**config.mk**
```make
export PLATFORM = asap7
export DESIGN_NAME = sdram_access_arbiter
export DESIGN_NICKNAME = d
export VERILOG_FILES = /design/src/rtl/sdram_access_arbiter.sv
export SDC_FILE = /design/constraint.sdc
export NUM_CORES = 1
export LEC_CHECK = 0
export ABC_AREA = 1
export BUFFER_PORTS_ARGS = -buffer_cell BUFx2_ASAP7_75t_R
export CAP_MARGIN = 40
export CORE_MARGIN = 1
export CORE_UTILIZATION = 52
export CORNER = WC
export DETAILED_ROUTE_END_ITERATION = 8
export PLACE_DENSITY = 0.82
export SETUP_SLACK_MARGIN = 5.0
export SLEW_MARGIN = 20
export SYNTH_ARGS = -nofsm -noshare
export SYNTH_HDL_FRONTEND = slang
export SYNTH_SLANG_ARGS = --single-unit
```
**constraint.sdc**
```tcl
# times in ps, capacitances in fF
create_clock -name clk -period 520 [get_ports clk]
set_clock_uncertainty 20 [all_clocks]
set_input_delay 78 -clock clk [delete_from_list [all_inputs] [get_ports clk]]
set_output_delay 78 -clock clk [all_outputs]
set_load 1 [all_outputs]
```
**src/rtl/sdram_access_arbiter.sv**
```systemverilog
// sdram_access_arbiter
//   Shares the single SDRAM command port between VGA scan-out reads, drawing
//   engine writes and periodic refresh. One command is in flight at a time.
//   A command is presented with mem_cmd_valid until mem_cmd_ready, then the
//   arbiter waits for mem_done. After that it returns a one-cycle grant to the
//   requester that owned the command.
//
//   Optional build macro: DRAW_FAIRNESS_EN
//     When defined, after MAX_VGA_BURST consecutive VGA grants taken while draw
//     was waiting, draw wins the next decision. When undefined, priority is
//     strictly refresh > VGA > draw, and MAX_VGA_BURST has no effect.
//
// Ports
//   clk, rst                  memory-domain clock, synchronous active-high reset
//   vga_req/vga_addr          VGA read request (held until vga_gnt)
//   vga_gnt/vga_rdata         read-done pulse and its data
//   draw_req/draw_addr/data   draw write request (held until draw_gnt)
//   draw_gnt                  write-done pulse
//   mem_cmd_valid/cmd/addr/wdata, mem_cmd_ready   command handshake to controller
//   mem_done/mem_rdata        completion pulse and read data from controller
//   refresh_overrun           sticky: refresh interval expired with two owed

module sdram_access_arbiter #(
  parameter int ADDR_W         = 23,
  parameter int DATA_W         = 32,
  parameter int REFRESH_CYCLES = 1040,
  parameter int MAX_VGA_BURST  = 4
) (
  input  logic              clk,
  input  logic              rst,
  input  logic              vga_req,
  input  logic [ADDR_W-1:0] vga_addr,
  output logic              vga_gnt,
  output logic [DATA_W-1:0] vga_rdata,
  input  logic              draw_req,
  input  logic [ADDR_W-1:0] draw_addr,
  input  logic [DATA_W-1:0] draw_data,
  output logic              draw_gnt,
  output logic              mem_cmd_valid,
  output logic [1:0]        mem_cmd,
  output logic [ADDR_W-1:0] mem_addr,
  output logic [DATA_W-1:0] mem_wdata,
  input  logic              mem_cmd_ready,
  input  logic              mem_done,
  input  logic [DATA_W-1:0] mem_rdata,
  output logic              refresh_overrun
);

  localparam logic [1:0] CMD_READ    = 2'b00;
  localparam logic [1:0] CMD_WRITE   = 2'b01;
  localparam logic [1:0] CMD_REFRESH = 2'b10;

  localparam int RW = (REFRESH_CYCLES > 1) ? $clog2(REFRESH_CYCLES) : 1;
  localparam logic [RW-1:0] REF_LAST = RW'(REFRESH_CYCLES - 1);

  typedef enum logic [1:0] {
    IDLE  = 2'd0,
    ISSUE = 2'd1,
    WAIT  = 2'd2
  } state_t;

  state_t          state;
  logic [RW-1:0]   ref_cnt;
  logic [1:0]      owed;

  logic wrap;
  logic refresh_done;
  logic grant_pending;
  logic draw_first;
  logic pick_refresh;
  logic pick_vga;
  logic pick_draw;

  // ---------------------------------------------------------------------------
  // Refresh timer and owed-refresh bookkeeping
  // ---------------------------------------------------------------------------
  always_comb begin
    wrap         = (ref_cnt == REF_LAST);
    refresh_done = (state == WAIT) && mem_done && (mem_cmd == CMD_REFRESH);
  end

  always_ff @(posedge clk) begin
    if (rst) begin
      ref_cnt         <= '0;
      owed            <= '0;
      refresh_overrun <= 1'b0;
    end else begin
      ref_cnt <= wrap ? '0 : ref_cnt + 1'b1;
      case ({wrap, refresh_done})
        2'b10:   if (owed != 2'd2) owed <= owed + 2'd1;
        2'b01:   owed <= owed - 2'd1;
        default: owed <= owed;
      endcase
      if (wrap && (owed == 2'd2))
        refresh_overrun <= 1'b1;
    end
  end

  // ---------------------------------------------------------------------------
  // Winner selection
  // ---------------------------------------------------------------------------
  // The cycle a grant pulse is visible, the requester has not yet had a
  // chance to drop its held request, so no decision is taken in that cycle.
  always_comb begin
    grant_pending = vga_gnt | draw_gnt;
    pick_refresh  = (owed != 2'd0);
    pick_vga      = !pick_refresh && vga_req && !draw_first;
    pick_draw     = !pick_refresh && draw_req && (!vga_req || draw_first);
  end

`ifdef DRAW_FAIRNESS_EN
  localparam int SW = $clog2(MAX_VGA_BURST + 1);
  localparam logic [SW-1:0] STREAK_MAX = SW'(MAX_VGA_BURST);

  logic [SW-1:0] streak;

  always_comb begin
    draw_first = draw_req && (streak == STREAK_MAX);
  end

  // Streak counts VGA wins that made a waiting draw request wait longer.
  always_ff @(posedge clk) begin
    if (rst) begin
      streak <= '0;
    end else if ((state == IDLE) && !grant_pending) begin
      if (pick_draw)
        streak <= '0;
      else if (pick_vga)
        streak <= !draw_req ? '0 :
                  (streak == STREAK_MAX) ? streak : streak + 1'b1;
    end
  end
`else
  always_comb begin
    draw_first = 1'b0;
  end
`endif

  // ---------------------------------------------------------------------------
  // Command FSM with registered outputs
  // ---------------------------------------------------------------------------
  always_ff @(posedge clk) begin
    if (rst) begin
      state         <= IDLE;
      mem_cmd_valid <= 1'b0;
      mem_cmd       <= '0;
      mem_addr      <= '0;
      mem_wdata     <= '0;
      vga_gnt       <= 1'b0;
      draw_gnt      <= 1'b0;
      vga_rdata     <= '0;
    end else begin
      vga_gnt  <= 1'b0;
      draw_gnt <= 1'b0;
      case (state)
        IDLE: begin
          if (!grant_pending) begin
            if (pick_refresh) begin
              mem_cmd       <= CMD_REFRESH;
              mem_addr      <= '0;
              mem_wdata     <= '0;
              mem_cmd_valid <= 1'b1;
              state         <= ISSUE;
            end else if (pick_vga) begin
              mem_cmd       <= CMD_READ;
              mem_addr      <= vga_addr;
              mem_wdata     <= '0;
              mem_cmd_valid <= 1'b1;
              state         <= ISSUE;
            end else if (pick_draw) begin
              mem_cmd       <= CMD_WRITE;
              mem_addr      <= draw_addr;
              mem_wdata     <= draw_data;
              mem_cmd_valid <= 1'b1;
              state         <= ISSUE;
            end
          end
        end
        ISSUE: begin
          if (mem_cmd_ready) begin
            mem_cmd_valid <= 1'b0;
            state         <= WAIT;
          end
        end
        WAIT: begin
          if (mem_done) begin
            state <= IDLE;
            case (mem_cmd)
              CMD_READ: begin
                vga_gnt   <= 1'b1;
                vga_rdata <= mem_rdata;
              end
              CMD_WRITE: draw_gnt <= 1'b1;
              default:   ;
            endcase
          end
        end
        default: state <= IDLE;
      endcase
    end
  end

endmodule

```
-- Word level (Yosys, flattened, before mapping)
Cells that the tools add are included.
- add/sub/neg operators: 3
- equality and inequality tests: 14
- muxes and demuxes: 25
- bitwise gates (word level): 4
- reductions and logical operators: 21
- operators with widths (operator ; count):
    32-bit two-way mux ; 3
    23-bit two-way mux ; 3
    2-bit two-way mux ; 9
    11-bit by 1-bit adder with 11-bit output, second input constant ; 1
    11-bit equality test, second input constant ; 1
    2-bit inequality test, second input constant ; 5
    2-bit equality test, second input constant ; 4
    4-bit AND reduction ; 2
    1-bit two-way mux ; 7
    2-bit by 1-bit equality test with 1-bit output, second input constant ; 3
    1-bit logical AND ; 6
    2-bit case mux with 3 select lines ; 1
    3-bit AND reduction ; 2
    2-bit nonzero test ; 3
    2-bit zero test ; 2
    4-bit inequality test, second input constant ; 1
    2-bit case mux with 2 select lines ; 1
    1-bit inverter ; 3
    3-bit nonzero test ; 1
    3-bit OR reduction ; 1
    2-bit by 1-bit adder with 2-bit output, second input constant ; 1
    1-bit zero test ; 2
    1-bit case mux with 2 select lines ; 1
    2-bit AND reduction ; 1
    3 further kinds ; 3
- register bits after elaboration: 108
- input port bits: 116
- logic and storage cells: 78

-- Logic depth before layout (Yosys ltp)
Gate-level depths: netlist of the first run.
- depth after elaboration: 9
- mapped depth: 9

-- Least setup slack after synthesis of the first run
OpenSTA, ideal clock, no wires.
- path type: reg-to-reg
- start: reg owed[0]
- end: reg mem_wdata[10]
- arrival: 364.0 ps
- slack: 107.7 ps
- stages on the path, launching flop included: 9
- path buffers: 2
- clock period less this slack: 412.3 ps
- cells stage by stage: DFFHQNx1 BUFx2 AND2x4 NAND2x2 NOR2x1 NOR2x2 BUFx2 AND3x1 OA21x2
- cells in the longest elaborated chain, start to end: 6
- elaborated cells on any way between the ends: 9
- those cells by class: 2 x mux; 7 x reduce/logical
- RTL lines (what ; line ; RTL):
    start, declared ; 64 ; logic [1:0] owed;
    start signal, assigned ; 90 ; 2'b10: if (owed != 2'd2) owed <= owed + 2'd1;
    start signal, assigned ; 91 ; 2'b01: owed <= owed - 2'd1;
    start signal, assigned ; 92 ; default: owed <= owed;
    2-bit nonzero test (*) ; 106 ; pick_refresh = (owed != 2'd0);
    1-bit zero test ; 107, 108 ;
    1-bit logical AND (2 in a row) ; 108 ; pick_draw = !pick_refresh && draw_req && (!vga_req || draw_first);
    3-bit nonzero test (no line) ; n/a ;
    3-bit AND reduction (no line) ; n/a ;
    end signal, assigned ; 173 ; mem_wdata <= draw_data;
    end, declared ; 42 ; output logic [DATA_W-1:0] mem_wdata,
Every way passes the cells marked *; elsewhere a longest branch is shown, timed or not.
A chain may end at the register's enable or synchronous reset.

-- Worst setup path in the final report of the first run
- start: reg owed[0]
- end: reg mem_cmd[0]
- cells in the longest elaborated chain, start to end: 6
- elaborated cells on any way between the ends: 9
- those cells by class: 2 x mux; 7 x reduce/logical
- RTL lines (what ; line ; RTL):
    2-bit nonzero test (*) ; 106 ;
    1-bit zero test ; 107, 108 ;
    1-bit logical AND (2 in a row) ; 108 ;
    3-bit nonzero test (no line) ; n/a ;
    3-bit AND reduction (no line) ; n/a ;
    end signal, assigned ; 146 ; mem_cmd <= '0;
    end signal, assigned ; 159 ; mem_cmd <= CMD_REFRESH;
    end signal, assigned ; 165 ; mem_cmd <= CMD_READ;
    end, declared ; 40 ; output logic [1:0] mem_cmd,
Marked as above.

==> results of run 1 <==
[critical path: cells and delay by family (launching register included)]
family                 cells  cell delay [ps]
buffers and inverters      2               96
AND/OR/NAND/NOR            6              226
flip-flops                 1               93
[cells by family (layout without fill, tap and decap cells)]
family | count (synthesis) | after routing | share of synthesized area, %
DFF | 108 | 108 | 41.6
AOI/OAI and AO/OA | 170 | 170 | 24.9
and+or+nand+nor | 175 | 175 | 22.2
buffers and inverters | 164 | 414 | 11.3
[power by group through the flow]
stage               clock network, mW  registers (mW)  logic (mW)
floorplan                           0           0.223      0.0614
global placement                    0           0.223      0.0879
detailed placement                  0           0.224      0.0890
CTS                             0.113           0.215      0.0949
global route                    0.119           0.216      0.0997
finish                          0.111           0.215      0.0946
[synthesized netlist by cell type, types with 2 or more instances]
| cell type | n | share of area (%) |
|---|---|---|
| AND2x2 | 4 | 0.46 |
| AND3x1 | 43 | 5.0 |
| AND4x1 | 2 | 0.27 |
| AO21x1 | 22 | 2.5 |
| AO22x1 | 3 | 0.52 |
| AOI21x1 | 59 | 9.1 |
| AOI22x1 | 9 | 1.7 |
| BUFx2 | 27 | 2.6 |
| BUFx3 | 10 | 1.2 |
| DFFHQNx1 | 108 | 42 |
| INVx1 | 125 | 7.2 |
| NAND2x1 | 38 | 4.4 |
| NAND3x1 | 16 | 3.4 |
| NOR2x1 | 60 | 6.9 |
| OA21x2 | 43 | 5.8 |
| OAI21x1 | 34 | 5.2 |
| OR3x1 | 8 | 0.93 |
[final timing paths]
path	from	to	slack [ps]	depth (start not counted)
setup / recovery	owed[0]$_SDFFE_PP0P_	mem_cmd[0]$_SDFFE_PP0P_	59	8
hold reg to reg	vga_rdata[6]$_SDFFE_PP0P_	vga_rdata[6]$_SDFFE_PP0P_	58	1
hold / removal	draw_addr[17]	mem_addr[17]$_SDFFE_PP0P_	12	4
setup reg to reg	owed[0]$_SDFFE_PP0P_	mem_cmd[0]$_SDFFE_PP0P_	59	8
[layout make-up]
| class | count | area share [%] |
|---|---|---|
| sequential | 108 | 32.3 |
| clock inverter | 2 | 0.150 |
| timing repair buffer | 272 | 20.8 |
| inverter | 126 | 5.76 |
| multi-input combinational | 345 | 36.5 |
| tap | 88 | 2.63 |
| clock buffer | 14 | 1.82 |
[metrics by stage]
| step | instances | worst slack [ps] | hold slack (ps) |
|---|---|---|---|
| floorplan | 617 | 108 | 55.6 |
| global route | 955 | 39.4 | 3.48 |
| finish | 955 | 59.0 | 12.2 |
| global placement | 888 | 68.3 | 57.6 |
| detailed placement | 888 | 62.1 | 58.5 |
| CTS | 955 | 58.6 | 8.86 |
[routing by layer]
layer | GRT usage [%] | vias up | part of all wire [%]
M4 | 3.54 | 144 | 10
M5 | 4.73 | 0 | 7.7
M6 | 0 | 0 | 0
M3 | 20.6 | 353 | 48
M1 | - | 2434 | -
M7 | 0 | - | 0
M2 | 20.5 | 2943 | 34
[sequential cells by signal, indices dropped and copies added, names as in the netlist]
register / cells
mem_wdata: 32
draw_gnt: 1
vga_rdata: 32
mem_addr: 23
refresh_overrun: 1
mem_cmd_valid: 1
owed: 2
ref_cnt: 11
mem_cmd: 2
state: 2
vga_gnt: 1
[what timing repair did]
action | CTS | global route
setup buffers | 0 | 0
hold buffers | 51 | 0
hold endpoints to repair | 42 | 0
==> flow_metrics.tcl, run 1 <==
set metrics [dict create \
    die_width_um 14.1 \
    worst_pin_slew_ps 194 \
    final-hold-violation-count 0 \
    ir_drop_mv 1.61 \
    leakagePower_nw 1230 \
    grt_pass1_wl_um 2620 \
    path_max_fanout 26 \
    overflow 0 \
    cts_max_level 3 \
    p_int_mw 0.304 \
    cpPeakStageDelay_ps 93 \
    fmax_ghz 2.17 \
    dieHeight_um 14.1 \
    setup_tns_ps 0 \
    synth_fp_nets 733 \
    ant_nets 0 \
    nNetsFinal 978 \
    path_clk_slew_ps 45 \
    drt_iter0_drc 99 \
    final_cell_mix "BUFx2 (266), INVx1 (123), DFFHQNx1 (108)" \
    ys_types 23 \
    design_area_um2 97.5 \
    timing.final.crit_share_pct 88.7 \
    wl_m4_um 162 \
    pwr-share-seq_pct 51.1 \
    dr_wl_m3_um 774 \
    power_switching_mw 0.116 \
    end_kind "register" \
    swShare_pct 27.6 \
    n_fill_cell 711 \
    power_density_nw_per_um2 4320 \
    grt_max_degree 51 \
    drive_gt1_share_pct 39.3 \
    io_pins 209 \
    required_ps 574 \
    core-area_um2 142 \
    vias 5874 \
    dp_hpwl_um 1230 \
    post_cts_resize_count 0 \
    cts_buffer_depth 2 \
    p_comb_share_pct 22.5 \
    yosys_register_bits 108 \
    place_area_um2 91.9 \
    first_global_vias 5967 \
    syn_to_final_growth_pct 28.9 \
    start_util_pct 53.1 \
    avgViaCountPerCell 6.15 \
    post-route-util_pct 68.5 \
    multi_input_area_um2 35.6 \
    yosys_warnings 1 \
    setup_viol 0 \
    ys_async_sr_fraction_pct 0 \
    insertion_delay_ps 96 \
    gp_congestion 0.578 \
    ff_latch_area_um2 31.5 \
    drtPass1Iterations 3 \
    syn_area_per_cell_um2 0.123 \
    ys_seq_area_share_pct 41.6 \
    power.total_mw 0.421 \
    critical_path.slowest_cell "DFFHQNx1" \
    worst_hold_path_type "in -> reg" \
    io_buffers 208 \
    final_common_cell "BUFx2" \
    worstPathCellList "AND2x4 -> NAND2x2 -> NOR2x1 -> NOR2x2 -> BUFx6f -> INVx4 -> OR3x1 -> NAND2x1" \
    clock_sinks 108 \
    wire_per_inst_um 1.68 \
    cts_made_buffers 9 \
    syn_inst 617 \
    syn_area_um2 75.6 \
    die_area_um2 198 \
    drc 0 \
    synth_ff_type "DFFHQNx1" \
    cp-start-kind "register" \
    cts_tree "done" \
    diodes 0 \
    root_buffer "BUFx4" \
    layout_min_cycle_time_ps 461 \
    criticalPathCategory "reg -> reg" \
    maxSlewViolCount 0 \
    cp_data_arrival_time_ps 515 \
    rsz0062_at_grt "false" \
    drv_cap 0 \
    slew_headroom_pct 39.2 \
    drt_wl_total_um 1610 \
    outcome "finished clean" \
    m2_length_um 546 \
    grtUsageTotal_pct 10.1 \
    num_rows 44 \
    clockPowerShare_pct 26.5 \
]
No activity file was read; power rests on OpenSTA's default activity.
==> run 2: changes to the inputs <==
--- a/config.mk
+++ b/config.mk
@@ -6,13 +6,13 @@
 export NUM_CORES = 1
 export LEC_CHECK = 0
 export ABC_AREA = 1
-export BUFFER_PORTS_ARGS = -buffer_cell BUFx2_ASAP7_75t_R
 export CAP_MARGIN = 40
 export CORE_MARGIN = 1
-export CORE_UTILIZATION = 52
+export CORE_UTILIZATION = 55
 export CORNER = WC
 export DETAILED_ROUTE_END_ITERATION = 8
-export PLACE_DENSITY = 0.82
+export DONT_BUFFER_PORTS = 1
+export PLACE_DENSITY = 0.72
 export SETUP_SLACK_MARGIN = 5.0
 export SLEW_MARGIN = 20
 export SYNTH_ARGS = -nofsm -noshare
==> flow_metrics.tcl, run 2 (same netlist as run 1, synthesis figures left out) <==
set metrics [dict create \
    ir_drop_mv 2.36 \
    cts_buffer_depth 2 \
    fmax_ghz 2.04 \
    drive_gt1_share_pct 30.1 \
    drc 0 \
    avgViaCountPerCell 6.64 \
    overflow 0 \
    critical_path.top_delay_family "buffers and inverters" \
    dieHeight_um 13.7 \
    end_kind "register" \
    die_area_um2 188 \
    power.total_mw 0.451 \
    timing.final.crit_share_pct 94.5 \
    worst_hold_path_type "in -> reg" \
    post_cts_resize_count 0 \
    leakagePower_nw 1060 \
    r2r_slack_ps 29 \
    gp_congestion 0.551 \
    cts_tree "done" \
    worstPathCellList "AND2x4 -> NAND2x2 -> INVx2 -> BUFx3 -> AOI22x1 -> BUFx2 -> AOI21x1 -> BUFx2" \
    rr_worst_depth 8 \
    rsz0062_at_grt "false" \
    n_fill_cell 627 \
    diodes 0 \
    crit_path_frequent_cell "BUFx2" \
    io_buffers 0 \
    die_width_um 13.7 \
    power_density_nw_per_um2 5020 \
    root_buffer "BUFx4" \
    dr_wl_m3_um 774 \
    drv_cap 0 \
    critical_path_buf_inv_count 4 \
    core-area_um2 135 \
    io_pins 209 \
    hp-start "draw_addr[17]" \
    wl_m4_um 150 \
    outcome "finished clean" \
    worstHoldPathCells 4 \
    syn_to_final_growth_pct 18.9 \
    grtUsageTotal_pct 10.3 \
    num_rows 43 \
    r2r_end "mem_addr[16]$_SDFFE_PP0P_" \
    postCtsSetupBuffers 0 \
    final_cell_mix "BUFx2 (148), INVx1 (123), DFFHQNx1 (108)" \
    drt_wl_total_um 1610 \
    m2_length_um 547 \
    final_common_cell "BUFx2" \
    clock_sinks 108 \
    start_util_pct 55.8 \
    path_clk_slew_ps 49 \
    setup_tns_ps 0 \
    nNetsFinal 863 \
    layout_min_cycle_time_ps 491 \
    drt_iter0_drc 114 \
    slew_headroom_pct 26.9 \
    cts_made_buffers 9 \
    ant_nets 0 \
    cpPeakStageDelay_ps 97 \
    worst_hold_path.endpoint "mem_addr[17]$_SDFFE_PP0P_" \
    finalNonFillerCells 838 \
    vias 5566 \
    place_inst 678 \
    setup_viol 0 \
    grt_max_degree 42 \
    top_regs "mem_wdata (32), vga_rdata (32), mem_addr (23)" \
    design_area_um2 89.9 \
    place_area_um2 76.4 \
    finalWorstSetupSlack_ps 28.6 \
    path_max_fanout 40 \
    first_global_vias 5465 \
    pre_cts_ws_ps 68.5 \
    startpoint "owed[1]$_SDFFE_PP0P_" \
    dp_hpwl_um 1110 \
    worst_pin_slew_ps 234 \
    cp-start-kind "register" \
    cts_max_level 3 \
    wire_per_inst_um 1.92 \
    grt_pass1_wl_um 2550 \
    r2r_start "owed[1]$_SDFFE_PP0P_" \
    maxSlewViolCount 0 \
    cp_data_arrival_time_ps 550 \
    critical_path.slowest_cell "DFFHQNx1" \
    drtPass1Iterations 4 \
    insertion_delay_ps 98 \
    criticalPathCategory "reg -> reg" \
    final-hold-violation-count 0 \
    required_ps 579 \
]
## run 2: changes by cell type in the layout (fill, tap and decap cells not counted), sizes merged
cell	previous run	this run
BUF	286	170
INV	128	129
## run 2: power breakdown
| part | switching (mW) | internal, mW | total, mW |
|---|---|---|---|
| Combinational | 0.0459 | 0.0363 | 0.0829 |
| Sequential | 0.00641 | 0.208 | 0.215 |
| Clock | 0.0660 | 0.0875 | 0.154 |
## run 2: what timing repair did
item	CTS	global route
hold endpoints to repair	100	2
hold buffers	140	4
endpoints found under the setup margin	0	0
## run 2: routing by layer
metal	global-route usage (%)	vias up	share of wire [%]
M4	3.68	142	9.3
M7	0	-	0
M3	20.7	392	48
M6	0	0	0
M5	6.19	0	8.4
M2	20.1	2828	34
M1	-	2204	-
## run 2: worst max path at each step
| stage | endpoint | cells after the start |
|---|---|---|
| after global routing | vga_rdata[20]$_SDFFE_PP0P_ | 7 |
| after detailed placement | vga_rdata[16]$_SDFFE_PP0P_ | 6 |
| after global placement | vga_rdata[16]$_SDFFE_PP0P_ | 6 |
| final | mem_addr[16]$_SDFFE_PP0P_ | 8 |
| after CTS | vga_rdata[16]$_SDFFE_PP0P_ | 7 |
| after floorplan | mem_wdata[10]$_SDFFE_PP0P_ | 8 |
## run 2: layout make-up
type	instances	area (µm²)	share of cell area, %
clock buffers	13	2.67	2.97
clock inverters	3	0.277	0.308
inverters	126	5.60	6.23
multi-input cells	345	35.6	39.6
flip-flops and latches	108	31.5	35.0
well taps	86	2.51	2.79
repair buffers	157	11.7	13.0
## run 2: worst min-delay path, cell delays in order
cell and delay, ps:
AOI22x1 11, BUFx2 26, AOI21x1 12, BUFx2 27
## run 2: per-stage QoR
| stage | hold WS (ps) | utilization [%] |
|---|---|---|
| after detailed placement | 56.5 | 56.4 |
| final | 6.98 | 66.4 |
| after floorplan | 55.6 | - |
| after global placement | 56.3 | 56.4 |
| after global routing | 0.741 | 66.4 |
| after CTS | -6.41 | 66.2 |
